[src/rtl/bht_ctrl_pkg.sv]
// Shared types and defaults for the BHT update controller.
// Contents:
//   BHT_NR_ROWS / BHT_GHR_BITS / BHT_VLEN  default table geometry
//   bht_ctrl_state_e                       controller state (CLEAR sweep / RUN)
//   bht_upd_req_t                          one queued table update {pc, taken}
package bht_ctrl_pkg;

    localparam int unsigned BHT_NR_ROWS  = 512;
    localparam int unsigned BHT_GHR_BITS = 10;
    localparam int unsigned BHT_VLEN     = 64;

    typedef enum logic {
        CLEAR = 1'b0,
        RUN   = 1'b1
    } bht_ctrl_state_e;

    // The PC field is sized for the widest supported VLEN; narrower
    // configurations use the low bits.
    typedef struct packed {
        logic [BHT_VLEN-1:0] pc;
        logic                taken;
    } bht_upd_req_t;

endpackage

[src/rtl/rr_arbiter.sv]
// Purely combinational round-robin arbiter.
// Ports:
//   req_i       request vector, one bit per requester
//   ptr_i       port with highest priority this cycle
//   en_i        when low no grant is issued
//   gnt_o       one-hot grant (or zero)
//   next_ptr_o  pointer to load if the grant is accepted (winner + 1 mod N)
module rr_arbiter #(
    parameter int unsigned NR_PORTS = 2,
    parameter int unsigned PTR_W    = 1
) (
    input  logic [NR_PORTS-1:0] req_i,
    input  logic [PTR_W-1:0]    ptr_i,
    input  logic                en_i,
    output logic [NR_PORTS-1:0] gnt_o,
    output logic [PTR_W-1:0]    next_ptr_o
);

    int unsigned idx;
    logic        found;

    // NOTE: every output and temporary gets a default before the search so no
    // path through this block leaves a value held, which would infer a latch.
    always_comb begin
        gnt_o      = '0;
        next_ptr_o = ptr_i;
        found      = 1'b0;
        idx        = 0;
        // Walk the ports starting at the pointer; the first requester wins.
        for (int unsigned i = 0; i < NR_PORTS; i++) begin
            idx = (32'(ptr_i) + i) % NR_PORTS;
            if (en_i && !found && req_i[PTR_W'(idx)]) begin
                found                = 1'b1;
                gnt_o[PTR_W'(idx)]   = 1'b1;
                next_ptr_o           = PTR_W'((idx + 1) % NR_PORTS);
            end
        end
    end

endmodule

[src/rtl/bht_update_ctrl.sv]
// BHT update controller: funnels branch-resolution updates from NR_PORTS
// requesters through a round-robin arbiter into a small FIFO, drains the FIFO
// into the table's single update port, sweeps every row clear after reset and
// flush, and keeps the global history register used for gshare indexing.
// Optional build macro: BHT_UPD_CTRL_BYPASS_EN -- when defined, a request
// granted while the FIFO is empty is presented on upd_* in the same cycle.
// Ports:
//   clk_i, rst_ni          clock, asynchronous active-low reset
//   flush_i                drop queued updates, clear GHR, restart sweep
//   debug_mode_i           accept but drop requests (no training)
//   req_valid_i/pc/taken   per-port update requests
//   req_ready_o            per-port accept (one-hot or zero)
//   upd_valid_o/ready_i    update handshake towards the BHT
//   upd_pc_o, upd_taken_o  update payload (FIFO head)
//   clr_valid_o, clr_idx_o row clear command during the sweep
//   ghr_o                  global history, newest outcome in bit 0
//   busy_o                 sweeping or updates pending
module bht_update_ctrl
    import bht_ctrl_pkg::*;
#(
    parameter int unsigned NR_PORTS   = 2,
    parameter int unsigned FIFO_DEPTH = 4,
    parameter int unsigned NR_ROWS    = BHT_NR_ROWS,
    parameter int unsigned GHR_BITS   = BHT_GHR_BITS,
    parameter int unsigned VLEN       = BHT_VLEN
) (
    input  logic                               clk_i,
    input  logic                               rst_ni,
    input  logic                               flush_i,
    input  logic                               debug_mode_i,
    input  logic [NR_PORTS-1:0]                req_valid_i,
    input  logic [NR_PORTS-1:0][VLEN-1:0]      req_pc_i,
    input  logic [NR_PORTS-1:0]                req_taken_i,
    output logic [NR_PORTS-1:0]                req_ready_o,
    output logic                               upd_valid_o,
    input  logic                               upd_ready_i,
    output logic [VLEN-1:0]                    upd_pc_o,
    output logic                               upd_taken_o,
    output logic                               clr_valid_o,
    output logic [$clog2(NR_ROWS)-1:0]         clr_idx_o,
    output logic [GHR_BITS-1:0]                ghr_o,
    output logic                               busy_o
);

    localparam int unsigned IDX_W = $clog2(NR_ROWS);
    localparam int unsigned PTR_W = $clog2(FIFO_DEPTH);
    localparam int unsigned RR_W  = (NR_PORTS > 1) ? $clog2(NR_PORTS) : 1;

    bht_ctrl_state_e     state_q, state_d;
    logic [IDX_W-1:0]    clr_idx_q, clr_idx_d;

    bht_upd_req_t        fifo_mem [FIFO_DEPTH];
    logic [PTR_W-1:0]    wr_ptr_q, rd_ptr_q;
    logic [PTR_W:0]      count_q;
    logic                fifo_empty, fifo_full;

    logic [RR_W-1:0]     rr_ptr_q, rr_ptr_next;
    logic [NR_PORTS-1:0] grant;
    logic                arb_en, handshake, push, pop, upd_fire;
    bht_upd_req_t        win_req, head;

    logic [GHR_BITS-1:0] ghr_q;

    assign fifo_empty = (count_q == '0);
    assign fifo_full  = (count_q == (PTR_W+1)'(FIFO_DEPTH));

    // ------------------------------------------------------------------
    // Arbitration: only in RUN and only while there is room in the FIFO.
    // A pop in the same cycle does not free a slot for the requesters.
    // ------------------------------------------------------------------
    assign arb_en = (state_q == RUN) && !fifo_full;

    rr_arbiter #(
        .NR_PORTS (NR_PORTS),
        .PTR_W    (RR_W)
    ) i_rr_arbiter (
        .req_i      (req_valid_i),
        .ptr_i      (rr_ptr_q),
        .en_i       (arb_en),
        .gnt_o      (grant),
        .next_ptr_o (rr_ptr_next)
    );

    assign req_ready_o = grant;
    assign handshake   = |grant;

    always_comb begin
        win_req = '0;
        for (int unsigned i = 0; i < NR_PORTS; i++) begin
            if (grant[i]) begin
                win_req.pc    = BHT_VLEN'(req_pc_i[i]);
                win_req.taken = req_taken_i[i];
            end
        end
    end

    assign head = fifo_mem[rd_ptr_q];
    assign pop  = !fifo_empty && upd_ready_i && !flush_i;

`ifdef BHT_UPD_CTRL_BYPASS_EN
    // An empty FIFO lets the granted request straight through; it is only
    // queued when the table does not take it this cycle.
    logic bypass;
    assign bypass      = fifo_empty && handshake && !debug_mode_i;
    assign upd_valid_o = !fifo_empty || bypass;
    assign upd_pc_o    = fifo_empty ? win_req.pc[VLEN-1:0] : head.pc[VLEN-1:0];
    assign upd_taken_o = fifo_empty ? win_req.taken : head.taken;
    assign push        = handshake && !debug_mode_i && !flush_i &&
                         !(bypass && upd_ready_i);
`else
    assign upd_valid_o = !fifo_empty;
    assign upd_pc_o    = head.pc[VLEN-1:0];
    assign upd_taken_o = head.taken;
    assign push        = handshake && !debug_mode_i && !flush_i;
`endif

    assign upd_fire = upd_valid_o && upd_ready_i && !flush_i;

    // ------------------------------------------------------------------
    // Sweep FSM
    // ------------------------------------------------------------------
    // NOTE: state registers use non-blocking assignments so every flop samples
    // the pre-edge value of the others, independent of block ordering.
    always_ff @(posedge clk_i or negedge rst_ni) begin
        if (!rst_ni) begin
            state_q   <= CLEAR;
            clr_idx_q <= '0;
        end else begin
            state_q   <= state_d;
            clr_idx_q <= clr_idx_d;
        end
    end

    always_comb begin
        state_d     = state_q;
        clr_idx_d   = clr_idx_q;
        clr_valid_o = (state_q == CLEAR);
        if (flush_i) begin
            state_d   = CLEAR;
            clr_idx_d = '0;
        end else if (state_q == CLEAR) begin
            // Index wraps to 0 on the last row since NR_ROWS is a power of 2.
            clr_idx_d = clr_idx_q + IDX_W'(1);
            if (clr_idx_q == IDX_W'(NR_ROWS - 1)) begin
                state_d = RUN;
            end
        end
    end

    assign clr_idx_o = clr_idx_q;

    // ------------------------------------------------------------------
    // FIFO control, RR pointer and global history
    // ------------------------------------------------------------------
    always_ff @(posedge clk_i or negedge rst_ni) begin
        if (!rst_ni) begin
            wr_ptr_q <= '0;
            rd_ptr_q <= '0;
            count_q  <= '0;
            rr_ptr_q <= '0;
            ghr_q    <= '0;
        end else begin
            if (handshake) begin
                rr_ptr_q <= rr_ptr_next;
            end
            if (flush_i) begin
                wr_ptr_q <= '0;
                rd_ptr_q <= '0;
                count_q  <= '0;
                ghr_q    <= '0;
            end else begin
                if (push) wr_ptr_q <= wr_ptr_q + PTR_W'(1);
                if (pop)  rd_ptr_q <= rd_ptr_q + PTR_W'(1);
                if (push && !pop)      count_q <= count_q + (PTR_W+1)'(1);
                else if (!push && pop) count_q <= count_q - (PTR_W+1)'(1);
                if (upd_fire) begin
                    ghr_q <= {ghr_q[GHR_BITS-2:0], upd_taken_o};
                end
            end
        end
    end

    // NOTE: the storage array has no reset; count_q alone decides which
    // entries are meaningful, so resetting it would only cost flops.
    always_ff @(posedge clk_i) begin
        if (push) begin
            fifo_mem[wr_ptr_q] <= win_req;
        end
    end

    assign ghr_o  = ghr_q;
    assign busy_o = (state_q == CLEAR) || !fifo_empty;

endmodule

[config.mk]
export PLATFORM = asap7
export DESIGN_NAME = bht_update_ctrl
export DESIGN_NICKNAME = d
export VERILOG_FILES = /design/src/rtl/bht_ctrl_pkg.sv /design/src/rtl/rr_arbiter.sv /design/src/rtl/bht_update_ctrl.sv
export SDC_FILE = /design/constraint.sdc
export NUM_CORES = 1
export LEC_CHECK = 0
export ABC_AREA = 1
export BUFFER_PORTS_ARGS = -buffer_cell BUFx4_ASAP7_75t_R
export CAP_MARGIN = 5
export CORE_ASPECT_RATIO = 0.8
export CORE_MARGIN = 2.5
export CORE_UTILIZATION = 53
export CORNER = TC
export CTS_BUF_LIST = BUFx16f_ASAP7_75t_R
export DETAILED_ROUTE_END_ITERATION = 10
export PLACE_DENSITY = 0.9
export SLEW_MARGIN = 20
export SYNTH_ARGS = -nofsm -noshare
export SYNTH_HDL_FRONTEND = slang
export SYNTH_SLANG_ARGS = --single-unit
[constraint.sdc]
# times in ps, capacitances in fF
create_clock -name clk_i -period 280 [get_ports clk_i]
set_input_delay 56 -clock clk_i [delete_from_list [all_inputs] [get_ports clk_i]]
set_output_delay 56 -clock clk_i [all_outputs]
set_load 2 [all_outputs]
==> results by group, run 1 <==
CTS
  • H-Tree Depth: 1
  • Root buffer cell: BUFx16f
  • Clock-pin slew on the worst setup and hold paths: 19 ps
  • Total CTS buffers: 16
  • CTS Buffer Depth: 3
  • Clock latency on the worst-skew pair: 70 ps
  • CTS sink cnt: 288
  • CTS tree: built

Worst setup path
  • Worst r2r src: count_q[0]$_DFFE_PN0P_
  • Worst-path fanout max: 34
  • WS Path Type: reg2out
  • CP startpoint: rd_ptr_q[1]$_DFFE_PN0P_
  • Arrival time worst endpoint: 311 ps
  • Worst endpoint required time: 224 ps
  • CP Capture Type: output port
  • CP startpoint kind: flip-flop

Place
  • DPL Wire Length: 3640 um
  • PortBufs: 225
  • Placed inst area: 234 um^2
  • RePlAce Congestion: 0.544

Detailed routing
  • Wire length on M2: 2010 um
  • DR WL M3: 3090 um
  • Routed wl M4: 934 um
  • Top layer in use: M5
  • DRT Pass-1 Iters: 4
  • DRT antenna net count: 0
  • 1st-iter DRT viols: 255
  • DRC: 0
  • Via density per instance: 8.25
  • Total wire length: 6310 um
  • Routed vias: 16,800
  • WL/cell: 3.10 um

STA
  • Worst clock skew: 5.58 ps
  • Worst hold slack: 11.0 ps
  • Worst slew pin tran: 231 ps
  • Upper clock frequency limit: 2730 MHz
  • Final min period: 367 ps
  • Fin. Hold Viols: 0
  • Setup TNS Final: -15,366 ps
  • Slew margin rel.: 0.279
  • Setup WS post-layout: -86.8 ps
  • Final setup fails: 333
  • Fin crit share: 1.31
  • RSZ-0062 raised after global routing: yes
  • Slew Viols, Final: 0

Logic synthesis
  • Synth Flop Type: DFFHQNx1
  • Synthesized area: 205 um^2
  • Post-synth ARST share: 0.0972
  • Syn_area_per_cell: 0.133 um^2
  • Library cells used by synthesis: 25
  • Most frequent cell after synthesis: AO21x1
  • Yosys reg bits: 288
  • Synth top area cells: DFFHQNx1, AO21x1, AOI21x1
  • Synthesized instance count: 1,538
  • Leading area contributor after synthesis: DFFHQNx1
  • Seq/Total Area, Yosys: 0.422
  • Ys Warns: 1
  • Synth top cells by count: AO21x1, DFFHQNx1, AOI21x1, AND2x2, OAI21x1
  • Yosys top cell area share: 0.370

Floorplanning
  • Die width: 27.0 um
  • Die Height: 22.6 um
  • Die Area: 609 um^2
  • Initial Utilization: 0.540
  • Row Count: 64
  • CORE AREA: 379 um^2
  • Top Ports: 226

Global route
  • Vias in the first global route: 15,400
  • Largest net degree at the start of global routing: 66
  • Tot GR Track Use: 0.114
  • Total gr overflow: 0
  • First-pass GRT wire length: 8900 um

Pwr
  • Maximum vdd ir drop: 7.64 mV
  • PD cells: 11,500 nW/um^2
  • Leakage: 373 nW
  • Final Power: 3.19 mW

Worst hold path
  • Worst hold path class: in2async

Outcome
  • Status: finished, violations left
  • Failing checks: negative setup slack

Layout
  • Syn-to-layout area delta: 35.3%
  • Ratio of cells with drive above 1 in the final layout: 0.364
  • # nets final: 2,035
  • Post-route cell area: 277 um^2
  • Antenna fix cells: 0

Job
  • Max-cap viol count: 0
## flip-flops by register name (all words and copies together) (netlist names)
| register | count |
|---|---|
| rr_ptr_q | 1 |
| ghr_o | 10 |
| count_q | 3 |
| clr_idx_o | 9 |
| state_q | 1 |
| fifo_mem | 260 |
| rd_ptr_q | 2 |
| wr_ptr_q | 2 |
## area by class of cell
| class | count | area (um^2) |
|---|---|---|
| fillers | 1529 | 102 |
| inverters | 39 | 2.30 |
| repair inverters | 4 | 0.481 |
| flip-flops and latches | 288 | 86.4 |
| repair buffers | 441 | 64.3 |
| clock buffers | 17 | 5.45 |
| multi-input cells | 1080 | 112 |
| clock inverters | 11 | 0.642 |
| well taps | 128 | 3.73 |
| tie cells | 28 | 1.22 |
## critical path, stage by stage, from the launching register on
cell and delay, ps:
DFFASRHQNx1 70, BUFx3 29, BUFx12f 21, AO21x1 34
AO21x1 26, NAND2x1 18, BUFx4f 23
## power breakdown
part / total (mW) / switching, mW / internal (mW)
Combinational: 1.09 / 0.495 / 0.595
Clock: 0.863 / 0.432 / 0.431
Sequential: 1.24 / 0.0273 / 1.21
## placed cells by master, fill, tap and decap left out, types with 3 or more instances in the layout
master and count:
BUFx3 59, BUFx12f 101, OR3x1 3, AOI21x1 200, AND3x1 22, BUFx4 161
NOR2x2 3, DFFASRHQNx1 28, TIEHIx1 28, NOR2x1 18, OAI21x1 136, BUFx2 3
INVx8 3, INVx2 5, AO21x1 406, NAND2x2 4, AND2x2 74, BUFx6f 44
DFFHQNx1 260, INVx4 3, OA21x2 7, BUFx16f 20, INVx1 36, BUFx4f 67
AND2x4 125, NAND2x1 74, INVx5 3
## cell families (layout without fill, tap and decap cells)
| family | count (synthesis) | after routing | share of synthesized area |
|---|---|---|---|
| AO/OA/AOI/OAI | 750 | 750 | 0.369 |
| XOR/XNOR | 1 | 1 | 0.000783 |
| AND/OR/NAND/NOR | 328 | 329 | 0.141 |
| flip-flops | 288 | 288 | 0.422 |
| buffers and inverters | 170 | 512 | 0.0668 |
| other | 1 | 28 | 0.000214 |
## routing by layer
metal  vias up  global-route usage
M3        1557               0.237
M4         205              0.0418
M1        5925                   -
M7           -                   0
M6           0                   0
M2        9105               0.247
M5           0              0.0267
## stage by stage
stage           util  worst slack, ps  instances
6_report       0.731            -86.8       2036
5_1_grt        0.731            -91.7       2036
4_1_cts        0.715            -78.9       2023
3_5_place_dp   0.618            -16.7       1881
3_3_place_gp   0.618            -21.3       1881
2_1_floorplan      -            -13.3       1565
## path summary, 6_finish.rpt
| check | cells after the start | slack (ps) | endpoint |
|---|---|---|---|
| hold / removal | 2 | 11 | clr_idx_o[1]$_DFFE_PN0P_ |
| setup / recovery | 6 | -87 | upd_pc_o[35] |
| min in group clk_i | 3 | 26 | count_q[1]$_DFFE_PN0P_ |
| setup reg to reg | 12 | -50 | fifo_mem[0][10]$_DFFE_PP_ |
| max in group asynchronous | 2 | 243 | ghr_o[3]$_DFFE_PN0P_ |
| hold reg to reg | 2 | 63 | fifo_mem[2][6]$_DFFE_PP_ |
## timing repair
action / in CTS / in global routing
hold endpoints to repair: 28 / 0
cloned: 58 / 11
hold buffers: 1 / 0
pin swaps: 42 / 35
resized for setup: 401 / 123
setup buffers: 57 / 19
endpoints found under the setup margin: 329 / 335
Note: power is estimated with default switching activity, not from simulation.
==> run 2, diff against run 1 <==
--- a/config.mk
+++ b/config.mk
@@ -16,2 +16,3 @@
 export DETAILED_ROUTE_END_ITERATION = 10
+export HOLD_SLACK_MARGIN = 2.0
 export PLACE_DENSITY = 0.9
--- a/constraint.sdc
+++ b/constraint.sdc
@@ -4,2 +4,2 @@
 set_output_delay 56 -clock clk_i [all_outputs]
-set_load 2 [all_outputs]
+set_load 5 [all_outputs]
==> run 2 against run 1 <==
The flow still finishes with violations (negative setup slack). Sequential power barely moved. Non-clock buffer count is 16 lower. Cell count is 0.79% lower. Global-route usage fell by 0.61 points. Sequential cell count did not move. Worst setup slack better by 1.0 ps. Clock-buffer cell count up 2. Utilization rose by 0.16 points. Largest cell class unchanged.
==> results by group, run 2 (synthesized netlist as in run 1, its figures left out) <==
Detailed routing
  • DRT antenna net count: 0
  • DRC: 0
  • Total wire length: 6150 um
  • DRT Pass-1 Iters: 4
  • 1st-iter DRT viols: 292
  • WL/cell: 3.04 um
  • Routed vias: 16,300
  • Via density per instance: 8.09

Global route
  • Largest net degree at the start of global routing: 69
  • Tot GR Track Use: 0.108
  • First-pass GRT wire length: 8460 um
  • M2 Use GR: 0.235
  • GRT Max-Usage Layer: M2
  • Vias in the first global route: 14,800
  • Total gr overflow: 0
  • M4 Use GR: 0.0382
  • M3 usage: 0.222

Layout
  • Non-Filler Instances: 2,020
  • FILL cells: 1,456
  • Ratio of cells with drive above 1 in the final layout: 0.369
  • Syn-to-layout area delta: 35.6%
  • Utilization after layout: 0.733
  • # nets final: 2,019
  • Post-route cell area: 278 um^2
  • Commonest non-fill, non-tap cells in the layout: AO21x1, DFFHQNx1, AOI21x1
  • Antenna fix cells: 0
  • Max FFs per register: 260
  • Reg with most FFs: fifo_mem
  • Commonest non-fill, non-tap cell in the layout: AO21x1

CTS
  • Clock latency on the worst-skew pair: 71 ps
  • Total CTS buffers: 16
  • CTS sink cnt: 288
  • Clock-pin slew on the worst setup and hold paths: 17 ps
  • CTS Buffer Depth: 3
  • CTS tree: built
  • Root buffer cell: BUFx16f
  • H-Tree Depth: 1

STA
  • Upper clock frequency limit: 2730 MHz
  • Worst slew pin tran: 128 ps
  • Setup WS post-layout: -85.8 ps
  • Worst clock skew: 7.22 ps
  • Slew Viols, Final: 0
  • RSZ-0062 raised after global routing: yes
  • Worst hold slack: 9.48 ps
  • Fin crit share: 1.31
  • Final min period: 366 ps
  • Fin. Hold Viols: 0
  • Slew margin rel.: 0.600
  • Final setup fails: 333

Pwr
  • PD cells: 11,700 nW/um^2
  • Leakage: 378 nW
  • Maximum vdd ir drop: 8.68 mV
  • Final Power: 3.24 mW

Floorplanning
  • Die Area: 609 um^2
  • Top Ports: 226
  • Row Count: 64
  • CORE AREA: 379 um^2
  • Die Height: 22.6 um
  • Die width: 27.0 um
  • Initial Utilization: 0.540

Place
  • DPL Wire Length: 3570 um
  • Placed inst area: 236 um^2
  • Placed Instances: 1,886
  • PortBufs: 225
  • RePlAce Congestion: 0.558

Job
  • Max-cap viol count: 0

Worst setup path
  • Worst-path fanout max: 11
  • Worst endpoint required time: 224 ps
  • CP Capture Type: output port
  • WS Path Type: reg2out
  • Arrival time worst endpoint: 310 ps
  • CP startpoint kind: flip-flop

Worst hold path
  • Worst hold path class: in2async

Outcome
  • Failing checks: negative setup slack
  • Status: finished, violations left
## run 2: cell types whose count changed in the layout (fill, tap and decap cells not counted), sizes merged
| cell | change |
|---|---|
| BUF | -14 |
| INV | -3 |
| CKINVDC | +1 |
## run 2: layer usage
layer	up-vias	wire length [um]
M1	5892	-
M2	8816	1940
M3	1404	3000
M4	220	916
M5	4	289
M6	0	1
M7	-	0
## run 2: critical path, stage by stage, from the launching register on
cell and delay (ps):
DFFASRHQNx1 69, BUFx6f 33, INVx8 16, BUFx12f 22, AO21x1 25, AO21x1 27
NAND2x1 17, BUFx6f 22
## run 2: repair_timing
item / 4_1_cts / 5_1_grt
setup endpoints to repair: 305 / 332
endpoints found under the hold margin: 28 / 0
gates resized for setup: 385 / 167
pin swaps: 58 / 45
hold buffers: 1 / 0
cloned: 45 / 14
setup buffers: 34 / 29
## run 2: through the flow
stage	worst slack (ps)	TNS, ps
6_report	-85.8	-13706
3_3_place_gp	-6.47	-404
5_1_grt	-90.0	-16431
3_5_place_dp	-12.3	-1476
2_1_floorplan	-31.2	-6754
4_1_cts	-78.6	-11134
## run 2: power by group
part           leakage (nW)  internal [mW]  switching [mW]
clock network          10.2          0.478           0.437
logic                   308          0.536           0.545
registers              60.0           1.21          0.0262
total                   378           2.23            1.01
## run 2: cell type report
| cell class | instances | area [um^2] | share of cell area |
|---|---|---|---|
| Multi-Input combinational cell | 1080 | 112 | 0.405 |
| Sequential cell | 288 | 86.4 | 0.311 |
| Timing Repair Buffer | 425 | 64.1 | 0.231 |
| Clock buffer | 19 | 6.09 | 0.0220 |
| Tap cell | 128 | 3.73 | 0.0134 |
| Inverter | 39 | 2.32 | 0.00835 |
| Tie cell | 28 | 1.22 | 0.00441 |
| Clock inverter | 9 | 0.773 | 0.00278 |
| Timing Repair inverter | 4 | 0.598 | 0.00215 |
## run 2: path summary, 6_finish.rpt
| check | slack [ps] | endpoint | cells after the start | startpoint |
|---|---|---|---|---|
| worst min-delay path | 9 | clr_idx_o[6]$_DFFE_PN0P_ | 2 | rst_ni |
| worst max register to register | -51 | fifo_mem[2][53]$_DFFE_PP_ | 12 | count_q[1]$_DFFE_PN0P_ |
| worst max-delay path | -86 | upd_pc_o[1] | 7 | rd_ptr_q[0]$_DFFE_PN0P_ |
| max in group asynchronous | 242 | rd_ptr_q[0]$_DFFE_PN0P_ | 2 | rst_ni |
| worst min register to register | 63 | fifo_mem[0][11]$_DFFE_PP_ | 2 | fifo_mem[0][11]$_DFFE_PP_ |
| min in group clk_i | 25 | fifo_mem[1][10]$_DFFE_PP_ | 3 | req_pc_i[9] |
==> run 3, diff against run 2 <==
- SETUP_SLACK_MARGIN: unset -> 10.0
==> run 3 against run 2 <==
The flow still finishes with violations (negative setup slack). Combinational power shrank 4%. First-iteration DRC count grew 21%. Die area is the same. Sequential share of layout area grew 0.42 points. Final area shrank 1.3%. Sequential power is essentially flat. Global-route usage shrank 1.1 points. Clock power grew 0.8%. Wire length shrank 5.4%. Sequential cell count is the same. Hold slack lost 3.0 ps. Critical path type unchanged. Highest routed layer is now M5.
==> results by group, run 3 (synthesized netlist as in run 1, its figures left out) <==
Worst hold path
  • Worst hold path class: in2async

CTS
  • Root buffer cell: BUFx16f
  • H-Tree Depth: 1
  • CTS sink cnt: 288
  • Clock latency on the worst-skew pair: 74 ps
  • Clock-pin slew on the worst setup and hold paths: 20 ps
  • CTS Buffer Depth: 3
  • Total CTS buffers: 16
  • CTS tree: built

Global route
  • GRT Max-Usage Layer: M2
  • M4 Use GR: 0.0381
  • First-pass GRT wire length: 7790 um
  • Total gr overflow: 0
  • Tot GR Track Use: 0.0975
  • Largest net degree at the start of global routing: 68
  • M2 Use GR: 0.225
  • Vias in the first global route: 14,100
  • M3 usage: 0.190

Floorplanning
  • Die Area: 609 um^2
  • Row Count: 64
  • Top Ports: 226
  • CORE AREA: 379 um^2
  • Die width: 27.0 um
  • Initial Utilization: 0.540
  • Die Height: 22.6 um

Worst setup path
  • CP Capture Type: output port
  • Reg2reg end: fifo_mem[0][43]$_DFFE_PP_
  • CP startpoint kind: flip-flop
  • Worst-path fanout max: 36
  • Buffers & Inverters on Critical Path: 3
  • WS Path Type: reg2out
  • CP startpoint: rd_ptr_q[0]$_DFFE_PN0P_
  • Most used cell along the critical path: AO21x1
  • Worst r2r src: state_q$_DFF_PN0_
  • Arrival time worst endpoint: 317 ps
  • Stages on the worst setup path: 6
  • CP top delay family: buffers and inverters
  • CP max stage delay: 71 ps
  • Slowest cell on crit path: DFFASRHQNx1
  • Worst endpoint required time: 224 ps
  • Crit-path cells: INVx3 -> BUFx12f -> AO21x1 -> AO21x1 -> NAND2x1 -> BUFx4
  • R2r setup slk: -34 ps
  • Critical Path Sink: upd_pc_o[60]
  • Reg2Reg Depth: 11

Layout
  • Commonest non-fill, non-tap cell in the layout: AO21x1
  • Reg with most FFs: fifo_mem
  • Non-Filler Instances: 2,003
  • # nets final: 2,003
  • Antenna fix cells: 0
  • Utilization after layout: 0.723
  • Syn-to-layout area delta: 33.8%
  • Ratio of cells with drive above 1 in the final layout: 0.378
  • Commonest non-fill, non-tap cells in the layout: AO21x1, DFFHQNx1, AOI21x1
  • Max FFs per register: 260

Detailed routing
  • 1st-iter DRT viols: 352
  • DRC: 0
  • DRT Pass-1 Iters: 4
  • Via density per instance: 8.01
  • DRT antenna net count: 0
  • Total wire length: 5810 um
  • WL/cell: 2.90 um
  • Routed vias: 16,000

STA
  • Fin crit share: 1.33
  • Setup WS post-layout: -92.9 ps
  • Final setup fails: 330
  • Slew Viols, Final: 0
  • Setup TNS Final: -11,612 ps
  • Fin. Hold Viols: 0
  • Worst clock skew: 10.4 ps
  • Worst slew pin tran: 171 ps
  • Slew margin rel.: 0.464
  • Final min period: 373 ps
  • Upper clock frequency limit: 2680 MHz
  • RSZ-0062 raised after global routing: yes

Job
  • Max-cap viol count: 0

Outcome
  • Status: finished, violations left
  • Failing checks: negative setup slack

Place
  • Placed Instances: 1,880
  • PortBufs: 225
  • DPL Wire Length: 3640 um
  • RePlAce Congestion: 0.560
  • Setup WS pre-CTS: -25.9 ps

Pwr
  • Maximum vdd ir drop: 8.53 mV
  • PD cells: 11,700 nW/um^2
  • Leakage: 367 nW
[run 3: cell types whose count changed in the layout (fill, tap and decap cells not counted), moves of 4 or more]
cell / delta
AND2x2: +19
AND2x4: -18
BUFx12f: -11
BUFx3: -5
BUFx4: +5
BUFx4f: +4
BUFx6f: -7
NAND2x1: -28
NAND2x2: +27
[run 3: area by class of cell]
type / count / area [um^2]
inverter: 39 / 2.26
multi-input combinational: 1079 / 112
tap: 128 / 3.73
tie: 28 / 1.22
timing repair buffer: 412 / 60.6
fill: 1465 / 105
clock buffer: 19 / 6.09
timing repair inverter: 2 / 0.262
sequential: 288 / 86.4
clock inverter: 8 / 0.816
[run 3: report_power, final]
part	switching, mW	leakage (nW)	total, mW	internal (mW)
Clock	0.442	10.4	0.923	0.481
Sequential	0.0260	60.0	1.24	1.21
Combinational	0.534	297	1.04	0.506
Total	1.00	367	3.20	2.20
[run 3: stage by stage]
stage          hold slack [ps]  total power, mW  instance area (um^2)
2_1_floorplan             34.8             1.90                   215
3_5_place_dp              62.5             2.17                   237
3_3_place_gp              62.1             2.16                   237
5_1_grt                   6.43             3.26                   274
4_1_cts                   5.37             3.12                   249
6_report                  6.51             3.20                   274
[run 3: routing by layer]
metal | wire (um) | share of wire
M5 | 206 | 0.035
M6 | 0 | 0
M3 | 2790 | 0.48
M4 | 890 | 0.15
M7 | 0 | 0
M2 | 1930 | 0.33
[run 3: worst min-delay path by stage]
stage / start / endpoint
4_1_cts: rst_ni / ghr_o[3]$_DFFE_PN0P_
6_report: rst_ni / clr_idx_o[3]$_DFFE_PN0P_
2_1_floorplan: rst_ni / clr_idx_o[0]$_DFFE_PN0P_
3_3_place_gp: fifo_mem[2][11]$_DFFE_PP_ / fifo_mem[2][11]$_DFFE_PP_
3_5_place_dp: fifo_mem[2][18]$_DFFE_PP_ / fifo_mem[2][18]$_DFFE_PP_
5_1_grt: rst_ni / ghr_o[8]$_DFFE_PN0P_
[run 3: what timing repair did]
action	CTS	global route
pin swaps	23	120
gates cloned	2	44
endpoints found under the hold margin	28	0
hold buffers	1	0
setup buffers	15	43
resized for setup	118	326
endpoints found under the setup margin	330	340
